===== config.mk =====
export PLATFORM = asap7
export DESIGN_NAME = scan_response_misr
export DESIGN_NICKNAME = d
export VERILOG_FILES = /design/src/rtl/scan_response_misr_pkg.sv /design/src/rtl/scan_response_misr_step.sv /design/src/rtl/scan_response_misr.sv
export SDC_FILE = /design/constraint.sdc
export NUM_CORES = 1
export LEC_CHECK = 0
export ABC_AREA = 1
export BUFFER_PORTS_ARGS = -buffer_cell BUFx4_ASAP7_75t_R
export CAP_MARGIN = 20
export CORE_MARGIN = 2
export CORE_UTILIZATION = 50
export CORNER = WC
export CTS_CLUSTER_DIAMETER = 50
export DETAILED_ROUTE_END_ITERATION = 8
export HOLD_SLACK_MARGIN = 15.0
export MAX_ROUTING_LAYER = M5
export PLACE_DENSITY = 0.75
export SLEW_MARGIN = 25
export SYNTH_ARGS = -nofsm -noshare
export SYNTH_HDL_FRONTEND = slang
export SYNTH_HIERARCHICAL = 1
export SYNTH_MINIMUM_KEEP_SIZE = 0
export SYNTH_SLANG_ARGS = --single-unit
export TNS_END_PERCENT = 50

===== constraint.sdc =====
# times in ps, capacitances in fF
create_clock -name clk -period 426 [get_ports clk]
set_input_delay 21.3 -clock clk [delete_from_list [all_inputs] [get_ports clk]]
set_output_delay 21.3 -clock clk [all_outputs]
set_load 1 [all_outputs]

===== src/rtl/scan_response_misr_pkg.sv =====
// Purpose: shared state encoding and default constants for the scan response MISR.
// Latency: n/a (types and constants only).
// Backpressure: n/a.
package scan_response_misr_pkg;

    // Controller states; encodings are fixed so debug views and the scan controller agree.
    typedef enum logic [1:0] {
        IDLE    = 2'd0,
        COMPACT = 2'd1,
        COMPARE = 2'd2
    } state_t;

    // x^16 + x^12 + x^3 + x + 1
    localparam logic [15:0] DEF_POLY = 16'h100B;
    localparam logic [15:0] DEF_SEED = 16'h0000;

    // SCAN_XMASK_EN: when defined, the top gains an xmask input, and masked bits
    // are removed from each shift before injection, so unknown scan cells
    // cannot corrupt the signature.

endpackage


===== src/rtl/scan_response_misr_step.sv =====
// Purpose: next-signature function of the MISR (shift left, polynomial feedback, data inject).
// Latency: purely combinational, zero cycles.
// Backpressure: none; the caller decides when to register the result.
module misr_step
    import scan_response_misr_pkg::*;
#(
    parameter int                    NUM_CHAINS = 4,
    parameter int                    MISR_WIDTH = 16,
    parameter logic [MISR_WIDTH-1:0] POLY       = MISR_WIDTH'(DEF_POLY)
) (
    input  logic [MISR_WIDTH-1:0] sig,
    input  logic [NUM_CHAINS-1:0] inject,
    output logic [MISR_WIDTH-1:0] next_sig
);

    logic [MISR_WIDTH-1:0] inject_ext;
    logic [MISR_WIDTH-1:0] feedback;

    // Shift, fold the outgoing MSB back through the taps, and XOR in the chain bits at the LSBs.
    always_comb begin
        inject_ext                 = '0;
        inject_ext[NUM_CHAINS-1:0] = inject;
        feedback                   = sig[MISR_WIDTH-1] ? POLY : '0;
        next_sig                   = {sig[MISR_WIDTH-2:0], 1'b0} ^ feedback ^ inject_ext;
    end

endmodule


===== src/rtl/scan_response_misr.sv =====
// Purpose: compacts SHIFT_LEN parallel scan-out shifts into a MISR and checks it against golden_sig (SCAN_XMASK_EN adds xmask).
// Latency: done pulses one edge after the last accepted shift; start-to-done is SHIFT_LEN+2 cycles with scan_valid held high.
// Backpressure: none; every scan_valid cycle in COMPACT is consumed, valids in IDLE/COMPARE and starts while busy are dropped.
module scan_response_misr
    import scan_response_misr_pkg::*;
#(
    parameter int                    NUM_CHAINS = 4,
    parameter int                    MISR_WIDTH = 16,
    parameter logic [MISR_WIDTH-1:0] POLY       = MISR_WIDTH'(DEF_POLY),
    parameter logic [MISR_WIDTH-1:0] SEED       = MISR_WIDTH'(DEF_SEED),
    parameter int unsigned           SHIFT_LEN  = 8
) (
    input  logic                  clk,
    input  logic                  reset_n,
    input  logic                  start,
    input  logic                  scan_valid,
    input  logic [NUM_CHAINS-1:0] scan_data,
`ifdef SCAN_XMASK_EN
    input  logic [NUM_CHAINS-1:0] xmask,
`endif
    input  logic [MISR_WIDTH-1:0] golden_sig,
    output logic                  busy,
    output logic                  done,
    output logic                  pass,
    output logic [MISR_WIDTH-1:0] signature,
    output logic [15:0]           shift_count
);

    // Index of the final shift; shift_count equals this on the edge that takes the last shift.
    localparam logic [15:0] LAST_IDX = 16'(SHIFT_LEN - 1);

    state_t                state;
    logic [NUM_CHAINS-1:0] inject;
    logic [MISR_WIDTH-1:0] next_sig;

`ifdef SCAN_XMASK_EN
    // Masked chain bits are forced to zero so X cells never reach the signature.
    assign inject = scan_data & ~xmask;
`else
    assign inject = scan_data;
`endif

    misr_step #(
        .NUM_CHAINS (NUM_CHAINS),
        .MISR_WIDTH (MISR_WIDTH),
        .POLY       (POLY)
    ) u_misr_step (
        .sig      (signature),
        .inject   (inject),
        .next_sig (next_sig)
    );

    // Run controller: seed on start, fold each valid shift, compare once after the last shift.
    always_ff @(posedge clk or negedge reset_n) begin
        if (!reset_n) begin
            state       <= IDLE;
            signature   <= SEED;
            shift_count <= 16'd0;
            busy        <= 1'b0;
            done        <= 1'b0;
            pass        <= 1'b0;
        end else begin
            done <= 1'b0;
            case (state)
                IDLE: begin
                    if (start) begin
                        signature   <= SEED;
                        shift_count <= 16'd0;
                        pass        <= 1'b0;
                        busy        <= 1'b1;
                        state       <= COMPACT;
                    end
                end
                COMPACT: begin
                    if (scan_valid) begin
                        signature   <= next_sig;
                        shift_count <= shift_count + 16'd1;
                        if (shift_count == LAST_IDX) begin
                            state <= COMPARE;
                        end
                    end
                end
                COMPARE: begin
                    pass  <= (signature == golden_sig);
                    done  <= 1'b1;
                    busy  <= 1'b0;
                    state <= IDLE;
                end
                default: begin
                    busy  <= 1'b0;
                    state <= IDLE;
                end
            endcase
        end
    end

endmodule


==> metrics.md, run 1 <==
| Metric | Value |
|---|---|
| Status | finished, final reports clean |
| Root Buffer | BUFx2 |
| CTS tree | built |
| Clock Skews | ~7.2 ps |
| Post-synthesis xor/xnor area fraction | under 10% |
| Drt drc | 0 |
| Area growth syn-to-layout | 26.79% |
| Routed len/inst | 1.752 um |
| Initial Util | a little over half |
| Adder-Cell Fraction of Synth Area | 0% |
| Routed vias/inst | 5.966 |
| Core box area | approximately 67 um2 |
| Tmin final | a little over 400 ps |
| Share of total power in the clock network | approximately an eighth |
| Area of the multi-input gates | around 17 um2 |
| Final Slew Violations | 0 |
| Worst Path Required | 503 ps |
| Dominant synthesized flop cell | DFFASRHQNx1 |
| Cell mode on critical path | NOR2x1 |
| R2R Path Start | state[0]$_DFFE_PN0P_ |
| Most common cell after layout, fill and taps aside | BUFx4 |
| Maximum clock frequency | approximately 2500 MHz |
| Fin nets | roughly 370 |
| Die area | between 150 and 200 um2 |
| Reg area | around 14 um2 |
| Synth Register Bits | 37 |
| PD cells | 7681 mW/mm2 |
| Setup tns final | 0 ps |
| Fin area | around 44 um2 |
| PortBufs | 58 |
| DRT iter0 DRCs | 55 |
| CP arrival | between 400 and 500 ps |
| Normalized max-slew margin | between 40% and 50% |
| Cell area after synthesis | ~35 um2 |
| Hold Crit Class | input port to async pin |
| First-pass GRT wire length | around 1200 um |
| Worst path cell trace | BUFx2 > NAND2x1 > NOR2x1 > OAI21x1 > NOR3x1 > AOI21x1 > NOR2x1 |
| Diodes inserted | 0 |
| Power, Total | ~0.34 mW |
| Via count | ~2400 |
| Setup crit start kind | flop |
| GP Congestion | ~0.61 |
| Vias in the first global route | 2333 |
| GR Util All Layers | around 7.7% |
| Post-Syn Area per Cell | roughly 0.14 um2 |
| Comb pwr share | just over 50% |
| Die width | around 12 um |
| Worst-skew pair later-pin latency | 77 ps |
| Post-synthesis compound-gate area fraction | roughly 17% |
| Slowest cell on the critical path | DFFASRHQNx1 |
| Fillcell total | ~370 |
| Yosys Warn Count | 33 |
| Post-CTS Resized | 0 |
| Internal power | 0.2119 mW |
| Global route overflow | 0 |
| Dpl cell area | roughly 43 um2 |
| P_sw | between 0.1 and 0.15 mW |
| Sequential-to-total area share from yosys stat | about 40% |
| Leakage | 455.3 nW |
| CP Capture Type | flop |
| CP max stage delay | 145 ps |
| Library cells used by synthesis | 29 |
| Post-CTS setup buffers | 0 |
| Simple logic cell fraction of the synthesized area | between 20% and 30% |
| Worst-path clk slew | ~50 ps |
| Die height | around 12 um |
| Synthesized instance count | 250 |
| Share of layout cells above drive strength 1 | around 33% |
| DR pass1 iterations | 2 |
| Std cell rows | 30 |
| I/O pins | slightly below 60 |
| Worst R2R Setup Slack | slightly above 20 ps |
| CTS max path bufs | 2 |
| Crit path max fanout | 4 |
| Slew @ Worst Pin | 180.1 ps |
| Cts bufs inserted | 5 |
| Maximum vdd drop | 1738 uV |
| Commonest cells after routing, fill and taps aside | BUFx4 (58), INVx1 (44), DFFASRHQNx1 (37), TIEHIx1 (37), NAND2x1 (27) |
| H-tree Lvls | 2 |
| Max_cap viols | 0 |
| Crit share post-route | 95.22% |
| Asr flop ratio synth | 100.0% |
| Post-DP HPWL | between 500 and 600 um |
| RSZ-0062 raised after global routing | no |
| Clock sinks | 37 |
| Sequential share of power | between 30% and 40% |
| Net Sw Frac | 37.59% |
| Setup violations, final | 0 |
| Pin count of the biggest net entering global routing | 38 |
| Launch point of the worst path | state[0]$_DFFE_PN0P_ |
| Setup CP Type | flop to flop |
| Main combinational cell family by area after synthesis | simple AND/OR/NAND/NOR gates |
| Final hold violations | 0 |
| Drt total wl | 715 um |
| Detail Route Antenna Nets | 0 |
-- registers in the layout, summed over array words and instances (netlist names) --
name,cells
state,2
pass,1
busy,1
signature,16
shift_count,16
done,1
-- stage by stage --
step	hold WS [ps]	std cells	worst slack, ps	utilization, %
4_1_cts	16.63	408	20.78	66.17
3_5_place_dp	56.33	395	20.66	64.55
5_1_grt	15.34	408	5.948	66.19
6_report	11.27	408	20.37	66.19
2_1_floorplan	-6.948	286	44.60	-
3_3_place_gp	57.00	395	28.63	64.55
-- cell type report --
type / count / area share, %
Multi-Input combinational cell: 147 / 38.61
Sequential cell: 37 / 31.67
Timing Repair Buffer: 72 / 15.73
Inverter: 49 / 5.102
Tap cell: 60 / 3.950
Tie cell: 37 / 3.654
Clock buffer: 6 / 1.284
-- metal layers --
| layer | global-route usage, % | wire length (um) |
|---|---|---|
| M2 | 12.90 | 272 |
| M3 | 11.00 | 318 |
| M4 | 2.814 | 75 |
| M5 | 2.184 | 48 |
| M6 | - | 0 |
| M7 | - | 0 |
-- worst max-delay path: cells and delay by family, from the launching register on --
kind	cells	cell delay (ps)
compound gates	2	72
simple gates	4	128
flops	1	145
buf+inv	1	61
-- final timing paths --
path | cells past startpoint | end
min in group clk | 5 | shift_count[15]$_DFFE_PN0P_
max | 7 | shift_count[12]$_DFFE_PN0P_
min reg2reg | 1 | shift_count[10]$_DFFE_PN0P_
min | 3 | signature[8]$_DFFE_PN0P_
max reg2reg | 7 | shift_count[12]$_DFFE_PN0P_
max in group asynchronous | 3 | shift_count[8]$_DFFE_PN0P_
-- cells in the mapped netlist (all sizes together) (2+ instances only) --
master / count / share of area, %
INV: 49 / 6.5
AO21: 3 / 0.75
NOR3: 2 / 0.92
AND4: 3 / 0.88
OA22: 2 / 0.83
AND2: 12 / 3.2
AND3: 9 / 2.3
AOI21: 5 / 1.7
AO22: 16 / 6.0
XOR2: 14 / 6.6
NAND2: 27 / 6.8
NOR2: 24 / 6.3
BUF: 16 / 4.3
AOI22: 5 / 2.1
OAI21: 10 / 3.3
NAND3: 9 / 4.9
DFFASRHQN: 37 / 40
AOI211: 3 / 1.5
OA21: 2 / 0.58
-- logic make-up (layout without fill, tap and decap cells) --
logic type                after synthesis  count (layout)
and+or+nand+nor                        86              86
other                                   1              37
buffers and inverters                  65             127
AOI/OAI and AO/OA                      47              47
DFF                                    37              37
xor gates and xnor gates               14              14
-- power groups by stage --
stage | combinational [mW] | sequential [mW] | clock [mW]
2_1_floorplan | 0.121 | 0.123 | 0
3_3_place_gp | 0.175 | 0.125 | 0
3_5_place_dp | 0.176 | 0.126 | 0
4_1_cts | 0.177 | 0.123 | 0.0421
5_1_grt | 0.186 | 0.125 | 0.0442
6_report | 0.175 | 0.123 | 0.0418
-- timing repair --
action,CTS,global route
endpoints found under the setup margin,0,0
hold buffers,7,0
hold endpoints to repair,42,0
(Power assumes the default switching activity.)
==> run 2: changes to the inputs <==
--- a/config.mk
+++ b/config.mk
@@ -5,17 +5,18 @@
 export SDC_FILE = /design/constraint.sdc
 export NUM_CORES = 1
 export LEC_CHECK = 0
-export ABC_AREA = 1
+export ABC_AREA = 0
 export BUFFER_PORTS_ARGS = -buffer_cell BUFx4_ASAP7_75t_R
 export CAP_MARGIN = 20
 export CORE_MARGIN = 2
 export CORE_UTILIZATION = 50
 export CORNER = WC
+export CTS_BUF_LIST = BUFx2_ASAP7_75t_R
 export CTS_CLUSTER_DIAMETER = 50
 export DETAILED_ROUTE_END_ITERATION = 8
 export HOLD_SLACK_MARGIN = 15.0
 export MAX_ROUTING_LAYER = M5
-export PLACE_DENSITY = 0.75
+export PLACE_DENSITY = 0.76
 export SLEW_MARGIN = 25
 export SYNTH_ARGS = -nofsm -noshare
 export SYNTH_HDL_FRONTEND = slang
==> run 2 against run 1 <==
Fmax fell by 2.0%. First-iteration DRC count rose by 110%. Area after synthesis fell by 9.7%. Register-to-register slack got worse by 8 ps. Global-route usage rose by 0.42 points. Total power rose by 2.0%. Count of clock-buffer cells in the layout fell by 1. Clock power fell by 7.2%. Clock skew fell by 0.13 ps. Critical path type unchanged. Critical endpoint is now shift_count[15]$_DFFE_PN0P_.
==> metrics.md, run 2 <==
| Metric | Value |
|---|---|
| Root Buffer | BUFx2 (unchanged) |
| Most common cell after layout, fill and taps aside | BUFx4 (unchanged) |
| Post-synthesis xor/xnor area fraction | 10.81% (was 6.553%) |
| Status | finished, final reports clean (unchanged) |
| Synthesized instance count | 218 (was 250) |
| CP Capture Type | flop (unchanged) |
| Setup tns final | 0 ps (unchanged) |
| Initial Util | 52.94% (was 52.20%) |
| Synth Register Bits | 37 (unchanged) |
| Asr flop ratio synth | 100.0% (unchanged) |
| Placed Cells | 364 (was 395) |
| Most frequent cell after synthesis | INVx1 (unchanged) |
| Pin count of the biggest net entering global routing | 38 (unchanged) |
| Cell area after synthesis | 31.55 um2 (was 34.93 um2) |
| Routed len/inst | 1.847 um (was 1.752 um) |
| Worst-skew pair later-pin latency | 79 ps (was 77 ps) |
| Hold Crit Class | input port to flop (was input port to async pin) |
| Core Util, Final | 70.38% (was 66.19%) |
| Setup violations, final | 0 (unchanged) |
| Dpl cell area | 40.18 um2 (was 43.20 um2) |
| Hold WS | 21.18 ps (was 11.27 ps) |
| Final Slew Violations | 0 (unchanged) |
| Worst Path Required | 504 ps (was 503 ps) |
| RSZ-0062 raised after global routing | no (unchanged) |
| Cts bufs inserted | 5 (unchanged) |
| Drt drc | 0 (unchanged) |
| Top cell type's share of synthesized area | 44.45% (was 40.15%) |
| Simple logic cell fraction of the synthesized area | 15.99% (was 25.21%) |
| Normalized max-slew margin | 45.58% (was 43.73%) |
| Synth top area cells | DFFASRHQNx1 (44%), XNOR2x2 (7.6%), AO22x1 (7.1%) (was DFFASRHQNx1 (40%), NAND2x1 (6.8%), AO22x1 (6.0%)) |
| Area leader, netlist | DFFASRHQNx1 (unchanged) |
| Share of layout cells above drive strength 1 | 40.12% (was 32.76%) |
| Global route overflow | 0 (unchanged) |
| Crit path max fanout | 3 (was 4) |
| Core box area | 59.60 um2 (was 66.92 um2) |
| Clock sinks | 37 (unchanged) |
| Leakage | 427.8 nW (was 455.3 nW) |
| Slew @ Worst Pin | 174.2 ps (was 180.1 ps) |
| Commonest cells after routing, fill and taps aside | BUFx4 (58), INVx1 (41), DFFASRHQNx1 (37), TIEHIx1 (37), BUFx2 (33) (was BUFx4 (58), INVx1 (44), DFFASRHQNx1 (37), TIEHIx1 (37), NAND2x1 (27)) |
| DR pass1 iterations | 2 (unchanged) |
| First-pass GRT wire length | 1104 um (was 1152 um) |
| Max_cap viols | 0 (unchanged) |
| Final hold violations | 0 (unchanged) |
| CP arrival | 492 ps (was 483 ps) |
| CTS max path bufs | 2 (unchanged) |
| Adder-Cell Fraction of Synth Area | 0% (unchanged) |
| Maximum clock frequency | 2417 MHz (was 2465 MHz) |
| Post-synthesis compound-gate area fraction | 16.96% (was 17.20%) |
| Worst-path clk slew | 54 ps (was 50 ps) |
| I/O pins | 59 (unchanged) |
| Post-Syn Area per Cell | 0.1447 um2 (was 0.1397 um2) |
| Library cells used by synthesis | 32 (was 29) |
| DRT iter0 DRCs | 114 (was 55) |
| Setup crit start kind | flop (unchanged) |
| Diodes inserted | 0 (unchanged) |
| Detail Route Antenna Nets | 0 (unchanged) |
| Post-synth top cells | INVx1 (41), DFFASRHQNx1 (37), AO22x1 (17) (was INVx1 (44), DFFASRHQNx1 (37), NAND2x1 (27)) |
| Area growth syn-to-layout | 32.95% (was 26.79%) |
| Biggest regs | shift_count: 16 flops, signature: 16 flops, state: 2 flops (unchanged) |
| Fin nets | 352 (was 373) |
| PortBufs | 58 (unchanged) |
| Die height | 11.94 um (was 12.36 um) |
| Die width | 11.94 um (was 12.36 um) |
| Tmin final | 413.8 ps (was 405.6 ps) |
| Vias in the first global route | 2260 (was 2333) |
| Sequential-to-total area share from yosys stat | 44.45% (was 40.15%) |
| Via count | 2445 (was 2434) |
| Routed vias/inst | 6.351 (was 5.966) |
| Yosys Warn Count | 33 (unchanged) |
| CTS tree | built (unchanged) |
| Die area | 142.6 um2 (was 152.7 um2) |
| Main combinational cell family by area after synthesis | compound AO/OA/AOI/OAI gates (was simple AND/OR/NAND/NOR gates) |
| Crit share post-route | 97.12% (was 95.22%) |
| Non-filler instance count after layout | 385 (was 408) |
| GR Util All Layers | 8.088% (was 7.668%) |
| Fin area | 41.95 um2 (was 44.29 um2) |
| Drt total wl | 711 um (was 715 um) |
| Dominant synthesized flop cell | DFFASRHQNx1 (unchanged) |
| Maximum vdd drop | 2064 uV (was 1738 uV) |
| GP Congestion | 0.6105 (was 0.6149) |
| Clock Skews | 7.120 ps (was 7.248 ps) |
| PD cells | 8276 mW/mm2 (was 7681 mW/mm2) |
| H-tree Lvls | 2 (unchanged) |
| Setup CP Type | flop to flop (unchanged) |
| Std cell rows | 28 (was 30) |
| Post-DP HPWL | 564.1 um (was 586.6 um) |
-- run 2: cell types whose count changed after synthesis, sizes merged, moves of 7 or more --
cell and delta:
NAND2 -24, NOR2 -19, AND2 -7, NAND3 -9, INV -7, XNOR2 +18, OR3 +10, XOR2 -11
-- run 2: logic make-up after synthesis --
logic type | after synthesis
and+or+nand+nor | 52
other | 1
DFF | 37
buffers and inverters | 64
xor gates and xnor gates | 21
AOI/OAI and AO/OA | 43
-- run 2: worst paths after layout --
| check | slack (ps) | start | depth (start not counted) | endpoint |
|---|---|---|---|---|
| min reg2reg | 97 | shift_count[14]$_DFFE_PN0P_ | 1 | shift_count[14]$_DFFE_PN0P_ |
| max in group asynchronous | 339 | reset_n | 4 | shift_count[1]$_DFFE_PN0P_ |
| max reg2reg | 12 | shift_count[11]$_DFFE_PN0P_ | 5 | shift_count[15]$_DFFE_PN0P_ |
| min in group asynchronous | 29 | reset_n | 4 | signature[1]$_DFFE_PN0P_ |
| max | 12 | shift_count[11]$_DFFE_PN0P_ | 5 | shift_count[15]$_DFFE_PN0P_ |
| min | 21 | scan_valid | 3 | state[1]$_DFFE_PN0P_ |
-- run 2: final cells by class --
class | count | area, um2
Sequential cell | 37 | 14.03
Fill cell | 345 | 17.66
Clock buffer | 5 | 0.3645
Timing Repair Buffer | 88 | 8.136
Multi-Input combinational cell | 117 | 14.10
Tie cell | 37 | 1.618
Tap cell | 56 | 1.633
Clock inverter | 3 | 0.2041
Inverter | 42 | 1.866
-- run 2: stage by stage --
stage / power [mW] / worst slack, ps
after CTS: 0.3476 / 7.626
after detailed placement: 0.3081 / 7.202
after global routing: 0.3624 / 2.678
final: 0.3472 / 12.25
after floorplan: 0.2452 / -2.979
after global placement: 0.3064 / 14.66
-- run 2: timing repair --
item / CTS / global route
cloned: 0 / 1
setup buffers: 0 / 2
hold endpoints to repair: 43 / 18
pin swaps: 0 / 1
endpoints found under the setup margin: 1 / 2
gates resized for setup: 1 / 1
hold buffers: 9 / 1
-- run 2: power breakdown --
part           total [mW]  switching, mW  internal (mW)  leakage, nW
combinational       0.180         0.0703          0.109          338
clock              0.0388         0.0273         0.0116         7.54
sequential          0.128         0.0225          0.106         82.7
-- run 2: metal layers --
metal	track usage, %	wire length (um)
M7	-	0
M6	-	0
M5	3.698	60
M4	2.571	77
M3	11.32	326
M2	13.11	247
-- run 2: worst max-delay path, stage by stage, from the launching register on --
cell	delay, ps
DFFASRHQNx1	114
OR4x1	69
OR4x1	75
OR3x1	64
OA211x2	55
AO21x1	35
